This run uses the IHP SG13G2 PDK with a modified .lib file. The gates' delay, capacitance and power values were changed, so the results differ from those of the original IHP SG13G2. The other PDK files (.lef, .gds, wire RC) are unchanged.

## config.mk

```make
export PLATFORM = ihp-sg13g2
export DESIGN_NAME = mult_div
export DESIGN_NICKNAME = d
export VERILOG_FILES = /design/src/rtl/mult_div_pkg.sv /design/src/rtl/booth_step.sv /design/src/rtl/mult_div.sv
export SDC_FILE = /design/constraint.sdc
export NUM_CORES = 1
export LEC_CHECK = 0
export CAP_MARGIN = 20
export CORE_MARGIN = 25
export CORE_UTILIZATION = 60
export CTS_CLUSTER_SIZE = 7
export DETAILED_ROUTE_END_ITERATION = 10
export DONT_BUFFER_PORTS = 1
export GPL_TIMING_DRIVEN = 0
export HOLD_SLACK_MARGIN = 0.12
export LIB_FILES = /design/modified/sg13g2_stdcell_typ_1p20V_25C.lib
export PLACE_DENSITY = 0.8
export SLEW_MARGIN = 10
export SYNTH_ARGS = -nofsm -noshare
export SYNTH_HDL_FRONTEND = slang
export SYNTH_SLANG_ARGS = --single-unit
```

## constraint.sdc

```tcl
create_clock -name clk -period 7.28 [get_ports clk]
set_input_delay 1.456 -clock clk [delete_from_list [all_inputs] [get_ports clk]]
set_output_delay 1.456 -clock clk [all_outputs]
set_load 0.1 [all_outputs]
```

## src/rtl/mult_div_pkg.sv

```systemverilog
// Shared constants and FSM state encoding for the signed multiply/divide unit.
package mult_div_pkg;

  // Operand width and number of iteration steps per operation.
  localparam int N     = 32;
  localparam int ITER  = 32;
  localparam int CNT_W = 5;

  // Booth accumulator layout: {HI[N-1:0], LO[N-1:0], q-1}.
  localparam int ACC_W = 2 * N + 1;

  // Sequencer states.
  typedef enum logic [1:0] {
    IDLE = 2'd0,
    MULT = 2'd1,
    DIV  = 2'd2,
    FIN  = 2'd3
  } state_e;

endpackage

```

## src/rtl/booth_step.sv

```systemverilog
// One radix-2 Booth iteration on the {HI, LO, q-1} accumulator.
// The low pair {LO[0], q-1} selects add, subtract or nothing on HI against
// the multiplicand, then the whole accumulator shifts right arithmetically.
// HI is widened by one bit before the add so that a -2^31 multiplicand
// cannot overflow the partial product before the shift.
module booth_step
  import mult_div_pkg::*;
(
  input  logic [ACC_W-1:0] acc_i,
  input  logic [N-1:0]     mcand_i,
  output logic [ACC_W-1:0] acc_o
);

  logic [N:0] hi_ext;
  logic [N:0] m_ext;
  logic [N:0] sum;

  // Add/subtract the multiplicand on HI, then arithmetic-shift the accumulator.
  always_comb begin
    hi_ext = {acc_i[ACC_W-1], acc_i[ACC_W-1 -: N]};
    m_ext  = {mcand_i[N-1], mcand_i};
    case (acc_i[1:0])
      2'b01:   sum = hi_ext + m_ext;
      2'b10:   sum = hi_ext - m_ext;
      default: sum = hi_ext;
    endcase
    // sum keeps the sign bit, old LO drops its bit 0 into the new q-1.
    acc_o = {sum, acc_i[N:1]};
  end

endmodule

```

## src/rtl/mult_div.sv

```systemverilog
// Iterative signed 32-bit multiply (radix-2 Booth) and divide (restoring).
//
// Handshake: a start is a level on MultCtrl or DivCtrl seen at a rising edge
// while the unit is IDLE (multiply wins if both are high); A and B are
// captured on that same edge. Starts seen while busy are dropped, never
// queued. done is a one-cycle pulse marking new HI_out/LO_out; the unit is
// IDLE again in that cycle and accepts a new start. A divide with B==0 does
// not start; it raises DivZero for one cycle and leaves HI_out/LO_out alone.
//
// Both operations share the working HI/LO registers and the step counter.
// HI_out/LO_out are separate registers, so the visible result only changes
// on the FIN->IDLE transition.
module mult_div #(
  parameter int N = 32
) (
  input  logic         clk,
  input  logic         reset,
  input  logic         MultCtrl,
  input  logic         DivCtrl,
  input  logic [N-1:0] A,
  input  logic [N-1:0] B,
  output logic [N-1:0] HI_out,
  output logic [N-1:0] LO_out,
  output logic         busy,
  output logic         done,
  output logic         DivZero,
  output logic [1:0]   dbg_state_o
);

  import mult_div_pkg::*;

  state_e             state_q, state_d;
  logic [CNT_W-1:0]   cnt_q, cnt_d;
  logic [N-1:0]       hi_q, hi_d;        // working HI: Booth high word / partial remainder
  logic [N-1:0]       lo_q, lo_d;        // working LO: multiplier / dividend -> quotient
  logic               qm1_q, qm1_d;      // Booth q-1 bit
  logic [N-1:0]       opb_q, opb_d;      // multiplicand (MULT) or divisor magnitude (DIV)
  logic               op_div_q, op_div_d;
  logic               qneg_q, qneg_d;    // quotient needs negating
  logic               rneg_q, rneg_d;    // remainder takes the dividend's negative sign

  logic [N-1:0]       hi_out_q, lo_out_q;
  logic               done_q, divz_q;

  logic               start_mult;
  logic               start_div;
  logic               div_zero;
  logic               last_step;
  logic [N-1:0]       a_mag, b_mag;
  logic [N:0]         div_shift, div_diff;
  logic               div_ge;
  logic [ACC_W-1:0]   booth_in, booth_out;
  logic [N-1:0]       hi_res, lo_res;

  // Booth step datapath on the shared working registers.
  assign booth_in = {hi_q, lo_q, qm1_q};

  booth_step u_booth_step (
    .acc_i   (booth_in),
    .mcand_i (opb_q),
    .acc_o   (booth_out)
  );

  // Start decode, operand magnitudes, restoring-divide step and sign fix-up.
  always_comb begin
    start_mult = (state_q == IDLE) && MultCtrl;
    start_div  = (state_q == IDLE) && !MultCtrl && DivCtrl && (B != '0);
    div_zero   = (state_q == IDLE) && !MultCtrl && DivCtrl && (B == '0);
    last_step  = (cnt_q == CNT_W'(ITER - 1));

    // -2^31 maps to 0x80000000, which is its correct unsigned magnitude.
    a_mag = A[N-1] ? (~A + 1'b1) : A;
    b_mag = B[N-1] ? (~B + 1'b1) : B;

    // Partial remainder stays below the divisor, so one extra bit is enough
    // and the borrow bit of the trial subtraction is the compare result.
    div_shift = {hi_q, lo_q[N-1]};
    div_diff  = div_shift - {1'b0, opb_q};
    div_ge    = !div_diff[N];

    hi_res = (op_div_q && rneg_q) ? (~hi_q + 1'b1) : hi_q;
    lo_res = (op_div_q && qneg_q) ? (~lo_q + 1'b1) : lo_q;
  end

  // Next-state and working-register update.
  always_comb begin
    state_d  = state_q;
    cnt_d    = cnt_q;
    hi_d     = hi_q;
    lo_d     = lo_q;
    qm1_d    = qm1_q;
    opb_d    = opb_q;
    op_div_d = op_div_q;
    qneg_d   = qneg_q;
    rneg_d   = rneg_q;
    case (state_q)
      IDLE: begin
        if (start_mult) begin
          state_d  = MULT;
          cnt_d    = '0;
          hi_d     = '0;
          lo_d     = B;
          qm1_d    = 1'b0;
          opb_d    = A;
          op_div_d = 1'b0;
          qneg_d   = 1'b0;
          rneg_d   = 1'b0;
        end else if (start_div) begin
          state_d  = DIV;
          cnt_d    = '0;
          hi_d     = '0;
          lo_d     = a_mag;
          qm1_d    = 1'b0;
          opb_d    = b_mag;
          op_div_d = 1'b1;
          qneg_d   = A[N-1] ^ B[N-1];
          rneg_d   = A[N-1];
        end
      end
      MULT: begin
        {hi_d, lo_d, qm1_d} = booth_out;
        cnt_d = cnt_q + 1'b1;
        if (last_step) state_d = FIN;
      end
      DIV: begin
        hi_d  = div_ge ? div_diff[N-1:0] : div_shift[N-1:0];
        lo_d  = {lo_q[N-2:0], div_ge};
        cnt_d = cnt_q + 1'b1;
        if (last_step) state_d = FIN;
      end
      FIN: begin
        state_d = IDLE;
        cnt_d   = '0;
      end
      default: state_d = IDLE;
    endcase
  end

  // FSM and working registers.
  always_ff @(posedge clk or posedge reset) begin
    if (reset) begin
      state_q  <= IDLE;
      cnt_q    <= '0;
      hi_q     <= '0;
      lo_q     <= '0;
      qm1_q    <= 1'b0;
      opb_q    <= '0;
      op_div_q <= 1'b0;
      qneg_q   <= 1'b0;
      rneg_q   <= 1'b0;
    end else begin
      state_q  <= state_d;
      cnt_q    <= cnt_d;
      hi_q     <= hi_d;
      lo_q     <= lo_d;
      qm1_q    <= qm1_d;
      opb_q    <= opb_d;
      op_div_q <= op_div_d;
      qneg_q   <= qneg_d;
      rneg_q   <= rneg_d;
    end
  end

  // Visible result registers and one-cycle status pulses.
  always_ff @(posedge clk or posedge reset) begin
    if (reset) begin
      hi_out_q <= '0;
      lo_out_q <= '0;
      done_q   <= 1'b0;
      divz_q   <= 1'b0;
    end else begin
      if (state_q == FIN) begin
        hi_out_q <= hi_res;
        lo_out_q <= lo_res;
      end
      done_q <= (state_q == FIN);
      divz_q <= div_zero;
    end
  end

  assign HI_out      = hi_out_q;
  assign LO_out      = lo_out_q;
  assign busy        = (state_q != IDLE);
  assign done        = done_q;
  assign DivZero     = divz_q;
  assign dbg_state_o = state_q;

endmodule

```

## ihp-sg13g2_excerpts/config.mk

```make
# Excerpt of ihp-sg13g2/config.mk
# A value set with ?= is a default, which the design's own settings replace.
export DONT_USE_CELLS += \
sg13g2_lgcp_1 \
sg13g2_sighold \
sg13g2_slgcp_1 \
sg13g2_dfrbp_2
export MIN_ROUTING_LAYER    ?= Metal2
export MAX_ROUTING_LAYER    ?= Metal5
```

## ihp-sg13g2_excerpts/tech.lef

```lef
# Excerpt of ihp-sg13g2/lef/sg13g2_tech.lef
LAYER Metal2
  TYPE ROUTING ;
  DIRECTION VERTICAL ;
  PITCH 0.48 ;
  WIDTH 0.20 ;
END Metal2
LAYER Metal3
  TYPE ROUTING ;
  DIRECTION HORIZONTAL ;
  PITCH 0.42 ;
  WIDTH 0.20 ;
END Metal3
LAYER Metal4
  TYPE ROUTING ;
  DIRECTION VERTICAL ;
  PITCH 0.48 ;
  WIDTH 0.20 ;
END Metal4
LAYER Metal5
  TYPE ROUTING ;
  DIRECTION HORIZONTAL ;
  PITCH 0.42 ;
  WIDTH 0.20 ;
END Metal5
# Excerpt of ihp-sg13g2/lef/sg13g2_stdcell.lef
SITE CoreSite
  CLASS CORE ;
  SIZE 0.48 BY 3.78 ;
END CoreSite
```

## ihp-sg13g2_excerpts/setRC.tcl

```tcl
# Excerpt of ihp-sg13g2/setRC.tcl
# kohm/um and pF/um, for estimates until the routed wires are extracted.
set_layer_rc -layer Metal2 -resistance 2.53519E-03 -capacitance 1.69121E-04
set_layer_rc -layer Metal3 -resistance 1.54329E-03 -capacitance 1.82832E-04
set_layer_rc -layer Metal4 -resistance 6.31424E-04 -capacitance 1.66454E-04
set_layer_rc -layer Metal5 -resistance 6.84051E-04 -capacitance 8.57431E-05
set_wire_rc -signal -resistance 2.07259E-03 -capacitance 1.73072E-04
set_wire_rc -clock -resistance 2.48603E-03 -capacitance 1.44812E-04
```

## ihp-sg13g2_excerpts/modified/cells.lib

```liberty
/* modified .lib: these are not the original PDK's values */
/* An excerpt, not the whole library; the values are the modified ones that the flow read. It holds,
   for a selection of cell families, the type with the most total area after synthesis of the first
   run. It also covers part of the worst setup path after layout of the first run. Some of that
   path's arcs have their delay table, with only the index points near the path's slews and loads.
   Where several tables fit an arc's edges, the slowest sets its delay; tables that set no delay on
   this path are left out. Further tables are examples, with their first few index points only.
   Other cells, attributes and tables are omitted. */
/* /design/modified/sg13g2_stdcell_typ_1p20V_25C.lib (modified) */
library (sg13g2_stdcell_typ_1p20V_25C) {
  delay_model : table_lookup;
  capacitive_load_unit (1,pf);
  leakage_power_unit : "1pW";
  time_unit : "1ns";
  voltage_unit : "1V";
  nom_voltage : 1.2;
  power_lut_template (POWER_7x7ds1) {
    variable_1 : input_transition_time;
    variable_2 : total_output_net_capacitance;
  }
  lu_table_template (TIMING_DELAY_7x7ds1) {
    variable_1 : input_net_transition;
    variable_2 : total_output_net_capacitance;
  }
  power_lut_template (passive_POWER_7x1ds1) {
    variable_1 : input_transition_time;
  }
  cell (sg13g2_a21oi_1) {
    area : 9.072;
    cell_leakage_power : 146.531;
    pin (Y) {
      direction : "output";
      function : "!((A1*A2)+B1)";
      max_capacitance : 0.3;
    }
    pin (A1) {
      direction : "input";
      capacitance : 0.00280295;
    }
    pin (A2) {
      direction : "input";
      capacitance : 0.00283603;
    }
    pin (B1) {
      direction : "input";
      capacitance : 0.00267681;
    }
  }
  cell (sg13g2_a22oi_1) {
    area : 10.8486;
    pin (Y) {
      direction : "output";
      function : "!((A1*A2)+(B1*B2))";
      max_capacitance : 0.3;
      timing () {
        related_pin : "B2";
        timing_sense : negative_unate;
        timing_type : combinational;
        when : "(A1 * !A2)";
        cell_rise (TIMING_DELAY_7x7ds1) {
          index_1 ("0.0966, 0.174");
          index_2 ("0.001, 0.0234");
          values ( \
            "0.0567715, 0.160323", \
            "0.0698561, 0.185273" \
          );
        }
      }
    }
    pin (A1) {
      direction : "input";
      capacitance : 0.00288636;
    }
    pin (A2) {
      direction : "input";
      capacitance : 0.00287899;
    }
    pin (B1) {
      direction : "input";
      capacitance : 0.00282522;
    }
    pin (B2) {
      direction : "input";
      capacitance : 0.00280431;
    }
  }
  cell (sg13g2_and2_1) {
    area : 9.072;
    cell_leakage_power : 330.264;
    pin (X) {
      direction : "output";
      function : "(A*B)";
      max_capacitance : 0.3;
      timing () {
        related_pin : "A";
        timing_sense : positive_unate;
        timing_type : combinational;
        cell_rise (TIMING_DELAY_7x7ds1) {
          index_1 ("0.0186, 0.0966, 0.174");
          index_2 ("0.001, 0.0234");
          values ( \
            "0.0623196, 0.126977", \
            "0.092578, 0.15815", \
            "0.112434, 0.178783" \
          );
        }
      }
    }
    pin (A) {
      direction : "input";
      capacitance : 0.00172894;
    }
    pin (B) {
      direction : "input";
      capacitance : 0.00172456;
    }
  }
  cell (sg13g2_buf_1) {
    area : 7.2576;
    cell_leakage_power : 275.792;
    pin (X) {
      direction : "output";
      function : "A";
      max_capacitance : 0.3;
      timing () {
        related_pin : "A";
        timing_sense : positive_unate;
        timing_type : combinational;
        cell_fall (TIMING_DELAY_7x7ds1) {
          index_1 ("0.0186, 0.0966");
          index_2 ("0.039, 0.0648");
          values ( \
            "0.109936, 0.154129", \
            "0.136355, 0.180584" \
          );
        }
      }
    }
    pin (A) {
      direction : "input";
      capacitance : 0.00215022;
    }
  }
  cell (sg13g2_buf_4) {
    area : 14.5152;
    pin (X) {
      direction : "output";
      function : "A";
      max_capacitance : 1.2;
      timing () {
        related_pin : "A";
        timing_sense : positive_unate;
        timing_type : combinational;
        cell_fall (TIMING_DELAY_7x7ds1) {
          index_1 ("0.0186, 0.0966, 0.174, 0.3294");
          index_2 ("0.001, 0.0936");
          values ( \
            "0.0480823, 0.0975174", \
            "0.0768807, 0.127092", \
            "0.0958843, 0.147702", \
            "0.122926, 0.178474" \
          );
        }
      }
    }
    pin (A) {
      direction : "input";
      capacitance : 0.00351704;
    }
  }
  cell (sg13g2_dfrbpq_1) {
    area : 48.9888;
    cell_leakage_power : 1036.35;
    pin (Q) {
      direction : "output";
      function : "IQ";
      max_capacitance : 0.3;
      timing () {
        related_pin : "CLK";
        timing_sense : non_unate;
        timing_type : rising_edge;
        cell_rise (TIMING_DELAY_7x7ds1) {
          index_1 ("0.0186, 0.0966, 0.174");
          index_2 ("0.001, 0.0234");
          values ( \
            "0.212584, 0.301316", \
            "0.263681, 0.353195", \
            "0.298591, 0.38794" \
          );
        }
      }
    }
    pin (CLK) {
      direction : "input";
      capacitance : 0.00290816;
      internal_power () {
        rise_power (passive_POWER_7x1ds1) {
          index_1 ("0.0186, 0.0966");
          values ( \
            "0.0156865, 0.0151379" \
          );
        }
      }
    }
    pin (D) {
      direction : "input";
      capacitance : 0.0014906;
    }
    pin (RESET_B) {
      direction : "input";
      capacitance : 0.00534099;
    }
    ff (IQ,IQN) {
      clear : "RESET_B'";
      clocked_on : "CLK";
      next_state : "D";
    }
  }
  cell (sg13g2_inv_1) {
    area : 5.4432;
    cell_leakage_power : 105.845;
    pin (Y) {
      direction : "output";
      function : "!(A)";
      max_capacitance : 0.3;
      timing () {
        related_pin : "A";
        timing_sense : negative_unate;
        timing_type : combinational;
        cell_rise (TIMING_DELAY_7x7ds1) {
          index_1 ("0.0186, 0.0966, 0.174");
          index_2 ("0.001, 0.0234");
          values ( \
            "0.0283793, 0.117158", \
            "0.0549701, 0.175783", \
            "0.0682538, 0.222221" \
          );
        }
      }
    }
    pin (A) {
      direction : "input";
      capacitance : 0.00217926;
    }
  }
  cell (sg13g2_mux2_1) {
    area : 18.144;
    cell_leakage_power : 364.582;
    pin (X) {
      direction : "output";
      function : "(!S*A0)+(S*A1)";
      max_capacitance : 0.3;
      timing () {
        related_pin : "A0";
        timing_sense : positive_unate;
        timing_type : combinational;
        cell_rise (TIMING_DELAY_7x7ds1) {
          index_1 ("0.0186, 0.0966, 0.174");
          index_2 ("0.001, 0.0234");
          values ( \
            "0.0653205, 0.123709", \
            "0.0946831, 0.153347", \
            "0.114664, 0.174066" \
          );
        }
      }
    }
    pin (A0) {
      direction : "input";
      capacitance : 0.00228005;
    }
    pin (A1) {
      direction : "input";
      capacitance : 0.00236538;
    }
    pin (S) {
      direction : "input";
      capacitance : 0.00414125;
    }
  }
  cell (sg13g2_nand2_1) {
    area : 7.2576;
    cell_leakage_power : 181.178;
    pin (Y) {
      direction : "output";
      function : "!(A*B)";
      max_capacitance : 0.3;
    }
    pin (A) {
      direction : "input";
      capacitance : 0.00204901;
    }
    pin (B) {
      direction : "input";
      capacitance : 0.00211447;
    }
  }
  cell (sg13g2_nand4_1) {
    area : 10.8864;
    pin (Y) {
      direction : "output";
      function : "!(A*B*C*D)";
      max_capacitance : 0.3;
      timing () {
        related_pin : "D";
        timing_sense : negative_unate;
        timing_type : combinational;
        cell_fall (TIMING_DELAY_7x7ds1) {
          index_1 ("0.0186, 0.0966, 0.174");
          index_2 ("0.001, 0.0234");
          values ( \
            "0.0754902, 0.23741", \
            "0.0990025, 0.263886", \
            "0.115115, 0.285227" \
          );
        }
      }
    }
    pin (A) {
      direction : "input";
      capacitance : 0.00203843;
    }
    pin (B) {
      direction : "input";
      capacitance : 0.00213734;
    }
    pin (C) {
      direction : "input";
      capacitance : 0.00215064;
    }
    pin (D) {
      direction : "input";
      capacitance : 0.00212953;
    }
  }
  cell (sg13g2_nor2_1) {
    area : 7.2576;
    cell_leakage_power : 112.776;
    pin (Y) {
      direction : "output";
      function : "!(A+B)";
      max_capacitance : 0.3;
    }
    pin (A) {
      direction : "input";
      capacitance : 0.00252376;
    }
    pin (B) {
      direction : "input";
      capacitance : 0.00242282;
    }
  }
  cell (sg13g2_nor3_2) {
    area : 16.3296;
    pin (Y) {
      direction : "output";
      function : "!(A+B+C)";
      max_capacitance : 0.6;
      timing () {
        related_pin : "C";
        timing_sense : negative_unate;
        timing_type : combinational;
        cell_rise (TIMING_DELAY_7x7ds1) {
          index_1 ("0.0186, 0.0966");
          index_2 ("0.001, 0.0468, 0.078");
          values ( \
            "0.0527796, 0.28902, 0.445465", \
            "0.0792612, 0.322436, 0.479699" \
          );
        }
      }
    }
    pin (A) {
      direction : "input";
      capacitance : 0.00478054;
    }
    pin (B) {
      direction : "input";
      capacitance : 0.00477399;
    }
    pin (C) {
      direction : "input";
      capacitance : 0.00462464;
    }
  }
  cell (sg13g2_o21ai_1) {
    area : 9.072;
    cell_leakage_power : 278.608;
    pin (Y) {
      direction : "output";
      function : "!((A1+A2)*B1)";
      max_capacitance : 0.3;
      timing () {
        related_pin : "A2";
        timing_sense : negative_unate;
        timing_type : combinational;
        cell_fall (TIMING_DELAY_7x7ds1) {
          index_1 ("0.0966, 0.174");
          index_2 ("0.001, 0.0234");
          values ( \
            "0.0513038, 0.138368", \
            "0.0617225, 0.162075" \
          );
        }
      }
      internal_power () {
        related_pin : "B1";
        rise_power (POWER_7x7ds1) {
          index_1 ("0.0186, 0.0966");
          index_2 ("0.001, 0.0234");
          values ( \
            "0.00157079, 0.00204713", \
            "0.00142854, 0.00182821" \
          );
        }
      }
    }
    pin (A1) {
      direction : "input";
      capacitance : 0.00310183;
    }
    pin (A2) {
      direction : "input";
      capacitance : 0.00307335;
    }
    pin (B1) {
      direction : "input";
      capacitance : 0.00295286;
    }
  }
  cell (sg13g2_or3_1) {
    area : 12.7008;
    cell_leakage_power : 165.815;
    pin (X) {
      direction : "output";
      function : "(A+B+C)";
      max_capacitance : 0.3;
    }
    pin (A) {
      direction : "input";
      capacitance : 0.0018419;
    }
    pin (B) {
      direction : "input";
      capacitance : 0.00179462;
    }
    pin (C) {
      direction : "input";
      capacitance : 0.00170619;
    }
  }
  cell (sg13g2_or4_1) {
    area : 14.5152;
    pin (X) {
      direction : "output";
      function : "(A+B+C+D)";
      max_capacitance : 0.3;
      timing () {
        related_pin : "B";
        timing_sense : positive_unate;
        timing_type : combinational;
        cell_fall (TIMING_DELAY_7x7ds1) {
          index_1 ("0.0186, 0.0966");
          index_2 ("0.001, 0.0234");
          values ( \
            "0.148686, 0.219972", \
            "0.170438, 0.241852" \
          );
        }
      }
    }
    pin (A) {
      direction : "input";
      capacitance : 0.00183737;
    }
    pin (B) {
      direction : "input";
      capacitance : 0.00177298;
    }
    pin (C) {
      direction : "input";
      capacitance : 0.00174972;
    }
    pin (D) {
      direction : "input";
      capacitance : 0.00169143;
    }
  }
  cell (sg13g2_xnor2_1) {
    area : 14.5152;
    cell_leakage_power : 348.633;
    pin (Y) {
      direction : "output";
      function : "!(A^B)";
      max_capacitance : 0.3;
      timing () {
        related_pin : "A";
        timing_sense : non_unate;
        timing_type : combinational;
        cell_rise (TIMING_DELAY_7x7ds1) {
          index_1 ("0.0186, 0.0966");
          index_2 ("0.001, 0.0234");
          values ( \
            "0.042429, 0.145404", \
            "0.0639115, 0.170495" \
          );
        }
      }
      internal_power () {
        related_pin : "B";
        rise_power (POWER_7x7ds1) {
          index_1 ("0.0186, 0.0966, 0.174");
          index_2 ("0.001, 0.0234, 0.039");
          values ( \
            "0.00970469, 0.00966435, 0.00944418", \
            "0.00929331, 0.00948565, 0.00943891", \
            "0.00930012, 0.00950265, 0.00943557" \
          );
        }
      }
    }
    pin (A) {
      direction : "input";
      capacitance : 0.00500339;
    }
    pin (B) {
      direction : "input";
      capacitance : 0.0045286;
    }
  }
}
```

Results with the modified .lib:
# The excerpt's cells in the synthesized netlist of the first run
[synth_cell_usage]
columns = ["cell", "count", "total_area_um2"]
rows = [
  ["dfrbpq_1", 173, 8475.1],
  ["xnor2_1", 239, 3469.1],
  ["o21ai_1", 319, 2894.0],
  ["nand2_1", 285, 2068.4],
  ["nor2_1", 224, 1625.7],
  ["buf_1", 199, 1444.3],
  ["a21oi_1", 127, 1152.1],
  ["a22oi_1", 103, 1117.4],
  ["inv_1", 117, 636.9],
  ["buf_4", 28, 406.4],
  ["and2_1", 29, 263.1],
  ["or3_1", 19, 241.3],
  ["nand4_1", 16, 174.2],
  ["or4_1", 11, 159.7],
  ["nor3_2", 9, 147.0],
  ["mux2_1", 8, 145.2],
  ["other types (21)", 421, 4661.2],
  ["total", 2327, 29080.9],
]

# Slew, load and delay along the final worst setup path of the first run
# Extracted parasitics: loads include the wires, and delays are computed at the effective capacitance, not at the whole load.
[layout_launch]
path_kind = "in2reg"
port_arrival_ns = 1.4560
[layout_path_arcs]
columns = ["cell", "pins", "edge_in_out", "wire_delay_in_ns", "input_transition_ns", "fanout", "load_pF", "arc_delay_ns", "out_arrival_ns"]
rows = [
  ["buf_8", "A -> X", "fall -> fall", 0.0001, 0.0003, 5, 0.0315, 0.0498, 1.5059],
  ["or4_1", "B -> X", "fall -> fall", 0.0008, 0.0200, 1, 0.0140, 0.1903, 1.6970],
  ["buf_4", "A -> X", "fall -> fall", 0.0004, 0.0634, 4, 0.0159, 0.0726, 1.7700],
  ["nor4_2", "C -> Y", "fall -> rise", 0.0001, 0.0215, 4, 0.0217, 0.2469, 2.0170],
  ["nand4_1", "C -> Y", "rise -> fall", 0.0004, 0.2651, 1, 0.0075, 0.1795, 2.1969],
  ["buf_2", "A -> X", "fall -> fall", 0.0001, 0.1222, 3, 0.0086, 0.0891, 2.2861],
  ["or4_1", "D -> X", "fall -> fall", 0.0000, 0.0228, 1, 0.0050, 0.1291, 2.4152],
  ["buf_4", "A -> X", "fall -> fall", 0.0000, 0.0386, 3, 0.0186, 0.0648, 2.4800],
  ["nor4_2", "D -> Y", "fall -> rise", 0.0005, 0.0222, 3, 0.0097, 0.1322, 2.6127],
  ["nand4_1", "D -> Y", "rise -> fall", 0.0001, 0.1594, 1, 0.0043, 0.1368, 2.7496],
  ["buf_2", "A -> X", "fall -> fall", 0.0000, 0.0818, 3, 0.0116, 0.0807, 2.8303],
  ["or3_1", "C -> X", "fall -> fall", 0.0001, 0.0245, 1, 0.0030, 0.0997, 2.9301],
  ["[... 5 more ...]", "n/a", "n/a", "n/a", "n/a", "n/a", "n/a", "n/a", "n/a"],
  ["or3_1", "C -> X", "fall -> fall", 0.0000, 0.0199, 1, 0.0068, 0.1086, 3.4798],
  ["buf_4", "A -> X", "fall -> fall", 0.0001, 0.0361, 4, 0.0188, 0.0639, 3.5438],
  ["nor3_2", "C -> Y", "fall -> rise", 0.0003, 0.0223, 3, 0.0148, 0.1255, 3.6697],
  ["o21ai_1", "A2 -> Y", "rise -> fall", 0.0001, 0.1466, 1, 0.0042, 0.0716, 3.7413],
  ["buf_4", "A -> X", "fall -> fall", 0.0000, 0.0591, 2, 0.0117, 0.0687, 3.8101],
  ["buf_8", "A -> X", "fall -> fall", 0.0001, 0.0193, 3, 0.0220, 0.0544, 3.8646],
  ["buf_1", "A -> X", "fall -> fall", 0.0004, 0.0180, 8, 0.0603, 0.1452, 4.0102],
  ["buf_4", "A -> X", "fall -> fall", 0.0006, 0.1469, 3, 0.0235, 0.1014, 4.1122],
  ["buf_1", "A -> X", "fall -> fall", 0.0002, 0.0278, 8, 0.0482, 0.1278, 4.2401],
  ["buf_4", "A -> X", "fall -> fall", 0.0015, 0.1184, 3, 0.0130, 0.0888, 4.3304],
  ["buf_1", "A -> X", "fall -> fall", 0.0001, 0.0218, 8, 0.0394, 0.1112, 4.4417],
  ["a22oi_1", "B2 -> Y", "fall -> rise", 0.0010, 0.0977, 1, 0.0052, 0.0764, 4.5191],
]
[layout_path_end]
arrival_ns = 4.5191
t_required_ns = 7.3780
slack_ns = 2.8588

Results with the modified .lib:
==> key figures, run 1 <==
Clock tree
  • Hold-fix buffers, CTS: 0
  • CTS resizes: 0
  • CTS tree: done
  • Worst-Skew Late Latency: roughly 0.28 ns
  • CTS sink count: around 170
  • Number of buffers added for setup after CTS: 0
  • H-tree Lvls: 5
  • Clock transition at path regs: roughly 0.020 ns
  • Total CTS buffers: 49
  • CTS max path bufs: 3
  • Root Driver: buf_8

Floorplanning
  • Tapcell Cnt: 0
  • Placeable Area: about 47,000 um^2
  • Die area: around 73,000 um^2
  • Die height: between 200 and 300 um
  • Width of the chip: 270.2 um
  • Row count: 57
  • # IOs: between 100 and 150
  • Starting Density: 61.54%

Worst setup path
  • Required @ worst endpoint: 7.38 ns
  • Crit-path slowest cell: nor4_2
  • CP most frequent cell: buf_4
  • Worst-path fanout max: 8
  • Worst R2R End: hi_q[27]
  • Worst reg2reg startpoint: lo_q[0]
  • Flop-to-flop setup slack: approximately 3.3 ns
  • Largest stage delay, worst path: 0.25 ns
  • CP Data Arrival Time: between 4 and 5 ns
  • Crit end category: register
  • Worst Setup Path Type: primary input to register
  • Worst reg2reg path depth: 23
  • Startpoint Class: primary input

Job
  • MaxCap Viol Count: 0

Cells and area
  • Area grow syn2layout: 9.988%
  • FF/Latch Area: approximately 8500 um^2
  • Share of post-route cells with drive strength above 1: 7.394%
  • Antenna cells: 0
  • Final instance area: 31,990 um^2
  • Nets: 2,613
  • FILL cells: around 2.4k
  • Multi-input logic area: between 15,000 and 20,000 um^2

STA
  • Tightest Pin Transition: roughly 0.64 ns
  • Final Setup Violations: 0
  • Tcrit/Tclk final: 60.73%
  • Final Max Slew Viols: 0
  • Clock period minus worst slack: 4.421 ns
  • Relative slew slack: 74.54%
  • Fmax achieved: 226.2 MHz
  • Unrepaired setup endpoints after global routing: no
  • Pins over their fanout limit: 1
  • Fin. Hold Viols: 0
  • Clock Skew: 0.01802 ns
  • Worst Hold Slack: 0.3782 ns

Route
  • Drt pass-1 iters: 5
  • Number of remaining DRC errors: 0
  • Final Routed Wirelength: 87,000 um
  • Initial DRC count: ~1.8k
  • Routed wire per std cell: ~34 um
  • Vias per Instance: around 7.1
  • Via count: roughly 18k
  • Antenna Nets Post-Route: 0

Place
  • Detailed placer's ending HPWL: 70,010 um
  • GPL Wtd Cong: 0.5557
  • Placed cell area: about 30,000 um^2
  • IO buf count: 0

Global routing
  • GR Overflow Total: 0
  • Largest net degree at the start of global routing: 17
  • Tot GR Track Use: between 10% and 20%
  • Initial antenna violation count: 0
  • First-pass GRT wire length: approximately 130,000 um
  • Vias in the first global route: 16.88k

Power and ir drop
  • Worst VDD drop: ~3600 uV
  • Cell area power density: approximately 290 nW/um^2
  • Final total power: approximately 9.1 mW
  • Static Leak: 1979 nW

Synthesis
  • Most common cell in the netlist: o21ai_1
  • Yosys warning count: 1
  • Commonest cells in the synthesized netlist: 319 x o21ai_1, 285 x nand2_1, 239 x xnor2_1
  • Seq/Total Area, Yosys: between 20 and 30%
  • Top post-synthesis cells by area: dfrbpq_1 29%, xnor2_1 12%, o21ai_1 10%
  • Mean Syn Cell Area: 12.50 um^2
  • Distinct cells, synth: 37
  • Synth Flop Type: dfrbpq_1
  • Area share of the largest cell type after synthesis: 29.14%
  • Synth Instances: approximately 2.3k
  • Cell area after synthesis: between 20,000 and 30,000 um^2
  • Net Count, Synth: ~2.4k
  • Top cell type by total area after synthesis: dfrbpq_1
  • Synth Register Bits: approximately 170

Status
  • Status: finished with violations
  • Failing checks: fanout limit

Worst hold path
  • HP Start: rneg_q
  • Worst Hold Endpoint: rneg_q
  • Worst hold-check path type: register to register
  • WHS Path Cells: 2
==> metal layers <==
layer   wire, um  global-route usage (%)  up-vias
Metal1         -                       -     8327
Metal2     37450                   35.75     8333
Metal3     36950                   23.45     1389
Metal4     11760                   3.788       70
Metal5       838                  0.1840        -
==> cells by family (layout without fill, tap and decap cells) <==
| logic type | count (synthesis) | after routing | share of synthesized area, % |
|---|---|---|---|
| AOI/OAI and AO/OA | 595 | 595 | 19.92 |
| buffers and inverters | 411 | 640 | 11.17 |
| DFF | 173 | 173 | 29.14 |
| xor gates and xnor gates | 274 | 274 | 13.68 |
| muxes | 8 | 8 | 0.4991 |
| and+or+nand+nor | 866 | 866 | 25.59 |
==> critical path: cells and delay by family <==
| kind | cells | cell delay, ns |
|---|---|---|
| AOI/OAI and AO/OA | 2 | 0.15 |
| buffers and inverters | 15 | 1.23 |
| and+or+nand+nor | 12 | 1.68 |
==> where the power goes <==
group          total, mW  internal, mW  switching, mW
Clock               1.19         0.837          0.353
Combinational       4.48          2.01           2.47
Sequential          3.46          2.76          0.701
Total               9.14          5.61           3.53
==> cell type report <==
type	instances	share of cell area, %
Sequential cell	173	26.49
Inverter	120	2.059
Buffer	291	8.099
Timing Repair Buffer	167	3.789
Multi-Input combinational cell	1743	54.27
Clock buffer	62	5.292
==> cell usage in the layout, fill, tap and decap left out, drive strengths merged, types with 29 or more instances in the layout <==
master / synthesis / layout
a21oi: 128 / 128
a22oi: 103 / 103
and2: 29 / 29
buf: 291 / 520
dfrbpq: 173 / 173
inv: 120 / 120
nand2: 290 / 290
nand2b: 46 / 46
nand3: 65 / 65
nor2: 226 / 226
nor3: 74 / 74
o21ai: 319 / 319
xnor2: 239 / 239
xor2: 35 / 35
==> worst max path at each step <==
stage / slack [ns] / cells past startpoint / to / start
6_report: 2.86 / 29 / lo_q[7] / B[0]
5_1_grt: 2.65 / 30 / opb_q[4] / B[0]
4_1_cts: 2.90 / 29 / lo_q[7] / B[0]
3_5_place_dp: 2.62 / 29 / lo_q[11] / B[0]
3_3_place_gp: -0.83 / 1 / LO_out[31] / reset
2_1_floorplan: 1.05 / 1 / DivZero / reset
==> flip-flops by register name (all words and copies together), names as in the netlist <==
name         cells
lo_q            32
dbg_state_o      2
opb_q           32
HI_out          32
qneg_q           1
LO_out          32
qm1_q            1
op_div_q         1
hi_q            32
rneg_q           1
done             1
cnt_q            5
DivZero          1
==> metrics by stage <==
step / std cells / TNS, ns / setup WS, ns / utilization [%]
2_1_floorplan: 2327 / 0 / 1.050 / -
3_3_place_gp: 2327 / -129.47 / -0.8323 / 61.54
3_5_place_dp: 2494 / 0 / 2.617 / 64.10
4_1_cts: 2556 / 0 / 2.902 / 67.68
5_1_grt: 2556 / 0 / 2.654 / 67.68
6_report: 2556 / 0 / 2.859 / 67.68
(Power assumes the default switching activity.)
==> run 2: changes to the inputs <==
Settings changed: ABC_AREA set to 1, CORE_UTILIZATION 60 to 59, PLACE_DENSITY 0.8 to 0.82.
Clock period 7.28 ns to 4 ns, I/O delays scaled along.
Results with the modified .lib:
==> run 2 against run 1 <==
  * The flow finishes with violations (fanout limit, setup timing)
  * Sequential cell count is the same
  * Clock skew shrank 0.0092 ns
  * Utilization shrank 1.4 points
  * Critical path depth grew 18
  * Non-clock buffer count shrank 127
  * First-iteration DRC count shrank 32%
  * Cell count shrank 8.2%
  * Via count shrank 16%
  * Sequential share of layout area grew 3.0 points
  * Synthesized cell count shrank 8.4%
==> key figures, run 2 <==
Floorplanning
  • Tapcell Cnt: 0
  • Row count: 55
  • Width of the chip: between 200 and 300 um
  • Die height: 259.5 um
  • Starting Density: between 50% and 60%
  • Die area: roughly 67,000 um^2
  • # IOs: around 140
  • Placeable Area: 43,410 um^2

Global routing
  • Vias in the first global route: 14.23k
  • Largest net degree at the start of global routing: 17
  • Initial antenna violation count: 0
  • Tot GR Track Use: between 10% and 20%
  • First-pass GRT wire length: about 100,000 um
  • GR Overflow Total: 0

Worst setup path
  • Worst-path fanout max: 3
  • CP Data Arrival Time: 4.20 ns
  • Required @ worst endpoint: roughly 4.1 ns
  • Crit end category: register
  • Crit-path slowest cell: nor3_2
  • CP most frequent cell: buf_1
  • Worst reg2reg path depth: 42
  • Worst Setup Path Type: primary input to register
  • Startpoint Class: primary input
  • Largest stage delay, worst path: 0.15 ns
  • WP depth: 47
  • Largest delay share family, worst path: simple AND/OR/NAND/NOR gates
  • Critical path buffers and inverters: 25

Power and ir drop
  • Cell area power density: 532.2 nW/um^2
  • Worst VDD drop: between 15,000 and 20,000 uV
  • Switching Fraction: about 37%
  • Logic pwr share: 43.6%
  • Clock power share: between 10% and 20%
  • Final total power: between 15 and 20 mW
  • Static Leak: roughly 1900 nW
  • Int Pwr: 9.580 mW
  • Switching power of the nets: roughly 5.7 mW
  • Sequential Power Share: 42.4%

Clock tree
  • H-tree Lvls: 5
  • Total CTS buffers: 49
  • Root Driver: buf_8
  • CTS max path bufs: 3
  • Clock transition at path regs: 0.02 ns
  • CTS sink count: about 170
  • CTS tree: done
  • Hold-fix buffers, CTS: 0
  • Worst-Skew Late Latency: roughly 0.27 ns

Synthesis
  • Distinct cells, synth: 35
  • Cell area after synthesis: 25,900 um^2
  • Commonest cells in the synthesized netlist: 409 x nand2_1, 227 x nor2_1, 199 x a21oi_1
  • Yosys warning count: 1
  • Area share of the largest cell type after synthesis: 32.73%
  • Synth Register Bits: 173
  • Mean Syn Cell Area: 12.15 um^2
  • Most common cell in the netlist: nand2_1
  • Top cell type by total area after synthesis: dfrbpq_1
  • Net Count, Synth: roughly 2.2k
  • Top post-synthesis cells by area: dfrbpq_1 33%, nand2_1 11%, xnor2_1 10%
  • Synth Flop Type: dfrbpq_1
  • Seq/Total Area, Yosys: ~33%
  • Synth Instances: around 2.1k

STA
  • Pins over their fanout limit: 1
  • Tcrit/Tclk final: 102.2%
  • Fmax achieved: ~240 MHz
  • Clock Skew: 0.008840 ns
  • Relative slew slack: about 69%
  • Setup TNS: -0.08932 ns
  • Setup WS post-layout: -0.08932 ns
  • Clock period minus worst slack: ~4.1 ns
  • Tightest Pin Transition: a little under 0.8 ns
  • Final Max Slew Viols: 0
  • Final Setup Violations: 1
  • Worst Hold Slack: 0.3530 ns
  • Unrepaired setup endpoints after global routing: yes
  • Fin. Hold Viols: 0

Route
  • Drt pass-1 iters: 5
  • Antenna Nets Post-Route: 0
  • Initial DRC count: about 1.2k
  • Number of remaining DRC errors: 0
  • Via count: ~15k
  • Final Routed Wirelength: around 67,000 um
  • Vias per Instance: roughly 6.5
  • Routed wire per std cell: around 28 um

Cells and area
  • Most common cell after layout, fill and taps aside: nand2_1
  • Area grow syn2layout: 11.05%
  • Final std cells w/o fill: approximately 2.3k
  • Util after Layout: ~66%
  • Antenna cells: 0
  • FF/Latch Area: 8475 um^2
  • Nets: 2,404
  • Most frequent cells in the layout: 409 x nand2_1, 274 x buf_1, 227 x nor2_1
  • Share of post-route cells with drive strength above 1: between 8 and 9%
  • Final instance area: 28,760 um^2
  • Multi-input logic area: 14,690 um^2
  • FILL cells: roughly 2.2k

Place
  • Setup WS pre-CTS: -0.2459 ns
  • GPL Wtd Cong: between 0.5 and 0.6
  • DP Cell Count: 2,252
  • Detailed placer's ending HPWL: ~53,000 um
  • IO buf count: 0
  • Placed cell area: roughly 27,000 um^2

Status
  • Failing checks: fanout limit, setup timing
  • Status: finished with violations

Job
  • MaxCap Viol Count: 0

Worst hold path
  • WHS Path Cells: 2
  • Worst hold-check path type: register to register
run 2: routing by layer:
metal,up-vias,global-route usage (%),wire length (um)
Metal1,7382,-,-
Metal2,6821,30.29,30220
Metal3,979,19.67,28540
Metal4,13,2.004,8063
Metal5,-,0,62
run 2: path summary, 6_finish.rpt:
kind                                from    endpoint  slack, ns
worst max-delay path                B[0]   opb_q[25]      -0.09
max in group asynchronous          reset  LO_out[10]       2.39
worst max register to register  lo_q[31]    hi_q[22]       0.45
worst min-delay path            cnt_q[4]    cnt_q[4]       0.35
worst min register to register  cnt_q[4]    cnt_q[4]       0.35
min in group asynchronous          reset    opb_q[4]       1.02
run 2: cells by family after synthesis:
| logic type | Yosys count | share of synthesized area, % |
|---|---|---|
| XOR/XNOR | 194 | 10.87 |
| AO/OA/AOI/OAI | 422 | 15.41 |
| AND/OR/NAND/NOR | 969 | 30.36 |
| buffers and inverters | 372 | 10.55 |
| multiplexers | 1 | 0.07007 |
| flip-flops | 173 | 32.73 |
run 2: power by group through the flow:
stage               logic, mW  registers [mW]  clock network (mW)
finish                   6.68            6.49                2.14
global route             7.36            6.56                2.22
CTS                      6.52            6.51                2.14
detailed placement       6.43            6.52                   0
global placement         5.98            6.54                   0
floorplan                4.88            6.41                   0
run 2: area by class of cell:
cell class	instances	share of cell area, %
Timing Repair Buffer	154	3.981
Clock buffer	62	5.886
Buffer	177	5.577
Multi-Input combinational cell	1586	51.08
Inverter	195	4.006
Sequential cell	173	29.47
run 2: timing repair:
item,in CTS,in global routing
setup buffers,0,33
gates resized for setup,0,12
setup endpoints to repair,0,29
run 2: tightest hold or removal path, stage by stage (launching register included):
cell and delay, ns:
dfrbpq_1 0.23, a21oi_1 0.03, nor2_1 0.04
==> run 3: changes to the inputs <==
Settings changed: CELL_PAD_IN_SITES_DETAIL_PLACEMENT set to 0, CELL_PAD_IN_SITES_GLOBAL_PLACEMENT set to 1, CORE_UTILIZATION 59 to 44, PLACE_DENSITY 0.82 to 0.81, SYNTH_HIERARCHICAL set to 1.
Results with the modified .lib:
==> run 3 against run 2 <==
  * The run ends with fanout limit unresolved
  * Cell count rose by 1.9%
  * Total power is 1.5% higher
  * Non-clock buffer count is 77 lower
  * Clock power about the same
  * Global-route usage down 2.1 points
  * Cell area about the same
  * Sequential power rose by 3%
  * Critical path type unchanged
  * Highest routed layer unchanged
==> key figures, run 3 <==
Status
  • Status: finished with violations
  • Failing checks: fanout limit

Clock tree
  • CTS max path bufs: 3
  • Worst-Skew Late Latency: 0.28 ns
  • Root Driver: buf_8
  • H-tree Lvls: 5
  • CTS tree: done
  • CTS sink count: 173
  • Hold-fix buffers, CTS: 0
  • Clock transition at path regs: approximately 0.020 ns
  • Total CTS buffers: slightly below 50

Place
  • GPL Wtd Cong: ~0.52
  • DP Cell Count: approximately 2.3k
  • Placed cell area: about 27,000 um^2
  • IO buf count: 0
  • Detailed placer's ending HPWL: between 50,000 and 60,000 um

Route
  • Initial DRC count: about 950
  • Antenna Nets Post-Route: 0
  • Final Routed Wirelength: 69,670 um
  • Routed wire per std cell: 29.14 um
  • Drt pass-1 iters: 5
  • Vias per Instance: 6.137
  • Via count: roughly 15k
  • Number of remaining DRC errors: 0

Synthesis
  • Top post-synthesis cells by area: dfrbpq_1 32%, nand2_1 13%, a21oi_1 9.2%
  • Largest family of logic cells by synthesized area: simple AND/OR/NAND/NOR gates
  • Simple logic cell fraction of the synthesized area: about 33%
  • Area share of the largest cell type after synthesis: between 30% and 40%
  • Synth Register Bits: 173
  • Mean Syn Cell Area: about 12 um^2
  • Synth Flop Type: dfrbpq_1
  • Synth Instances: approximately 2.2k
  • XOR/XNOR Fraction of Synth Area: 10.04%
  • Top cell type by total area after synthesis: dfrbpq_1
  • Yosys warning count: 4
  • Commonest cells in the synthesized netlist: 466 x nand2_1, 280 x nor2_1, 266 x a21oi_1
  • Post-synthesis compound-gate area fraction: 15.01%
  • Seq/Total Area, Yosys: between 30% and 40%
  • Most common cell in the netlist: nand2_1
  • Net Count, Synth: 2,277
  • Cell area after synthesis: 26,170 um^2
  • Mux contribution to synthesized area: 0.06932%
  • Distinct cells, synth: 36

Cells and area
  • Multi-input logic area: 15,310 um^2
  • Most common cell after layout, fill and taps aside: nand2_1
  • Final std cells w/o fill: 2,391
  • Share of post-route cells with drive strength above 1: 7.486%
  • Nets: ~2.4k
  • FF/Latch Area: about 8500 um^2
  • Antenna cells: 0
  • Area grow syn2layout: 9.843%
  • FILL cells: 3,663
  • Final instance area: approximately 29,000 um^2
  • Most frequent cells in the layout: 466 x nand2_1, 280 x nor2_1, 266 x a21oi_1

Worst setup path
  • Startpoint Class: primary input
  • Worst R2R End: LO_out[31]
  • Worst reg2reg startpoint: lo_q[0]
  • Crit end category: register
  • Worst Setup Path Type: primary input to register
  • Crit-path slowest cell: buf_1
  • Flop-to-flop setup slack: around 0.77 ns
  • Largest stage delay, worst path: approximately 0.15 ns
  • CP most frequent cell: nor2_2
  • Worst-path fanout max: 8
  • CP Data Arrival Time: between 3 and 4 ns
  • Critical path buffers and inverters: 7
  • Worst reg2reg path depth: 29
  • Required @ worst endpoint: 4.11 ns
  • Largest delay share family, worst path: simple AND/OR/NAND/NOR gates

Power and ir drop
  • Final total power: between 15 and 20 mW
  • Static Leak: 3304 nW
  • Cell area power density: 540.2 nW/um^2
  • Worst VDD drop: 9105 uV

Worst hold path
  • Worst hold-check path type: register to register
  • WHS Path Cells: 2
  • Worst Hold Endpoint: qneg_q
  • HP Start: qneg_q

STA
  • Fmax achieved: roughly 270 MHz
  • Setup TNS: 0 ns
  • Relative slew slack: 67.55%
  • Final Max Slew Viols: 0
  • Pins over their fanout limit: 1
  • Fin. Hold Viols: 0
  • Final Setup Violations: 0
  • Tightest Pin Transition: ~0.81 ns
  • Clock Skew: slightly below 0.008 ns
  • Tcrit/Tclk final: 92.92%
  • Clock period minus worst slack: around 3.7 ns

Floorplanning
  • Die height: a little under 300 um
  • Starting Density: approximately 44%
  • Placeable Area: just under 60,000 um^2
  • Row count: 64
  • Width of the chip: 293.9 um
  • # IOs: roughly 140
  • Die area: 86,380 um^2
  • Tapcell Cnt: 0

Global routing
  • GR Overflow Total: 0
  • First-pass GRT wire length: approximately 100,000 um
  • Tot GR Track Use: between 10% and 20%
  • Initial antenna violation count: 0
  • Vias in the first global route: ~14k
  • Largest net degree at the start of global routing: 17

Job
  • MaxCap Viol Count: 0
## run 3: worst min-delay path, stage by stage, from the launching register on
cell and delay (ns):
dfrbpq_1 0.23, nand2_1 0.04, o21ai_1 0.03
## run 3: how the worst max path moves through the flow
| stage | start | end | cells past startpoint |
|---|---|---|---|
| finish | B[1] | lo_q[3] | 39 |
| global route | B[1] | lo_q[3] | 39 |
| CTS | B[1] | lo_q[13] | 40 |
| detailed placement | B[1] | lo_q[13] | 40 |
| global placement | reset | HI_out[11] | 1 |
| floorplan | reset | DivZero | 1 |
## run 3: power by group
group	internal (mW)	total (mW)	switching (mW)
Combinational	3.06	6.70	3.64
Clock	1.52	2.15	0.627
Sequential	5.05	6.68	1.63
## run 3: layout make-up
cell class / count / share of cell area (%)
Multi-Input combinational cell: 1690 / 53.26
Buffer: 134 / 4.216
Clock buffer: 62 / 5.888
Inverter: 212 / 4.096
Sequential cell: 173 / 29.48
Timing Repair Buffer: 120 / 3.067
## run 3: cell families (layout without fill, tap and decap cells)
logic type      after synthesis  in the layout
simple gates               1089           1089
compound gates              419            419
buf+inv                     346            528
xor+xnor                    181            181
flops                       173            173
mux                           1              1
## run 3: repair_timing
action                                  in CTS  in global routing
setup buffers                                0                  3
resized for setup                            0                  4
endpoints found under the setup margin       0                 32
## run 3: layer usage
layer | GRT usage (%) | routed length [um] | vias up
Metal4 | 0.8317 | 4445 | 6
Metal5 | 0 | 47 | -
Metal3 | 17.00 | 30960 | 457
Metal2 | 25.51 | 34210 | 6688
Metal1 | - | - | 7522
## run 3: per-stage QoR
step                      util [%]  setup WS [ns]  hold slack [ns]
after floorplan                  -         0.6356           0.3181
after global placement       44.46        -0.3513           0.3298
after detailed placement     45.88        -0.1726           0.3365
after CTS                    48.75         0.1145           0.3453
after global routing         48.84      -0.001452           0.3677
final                        48.84         0.2832           0.3451
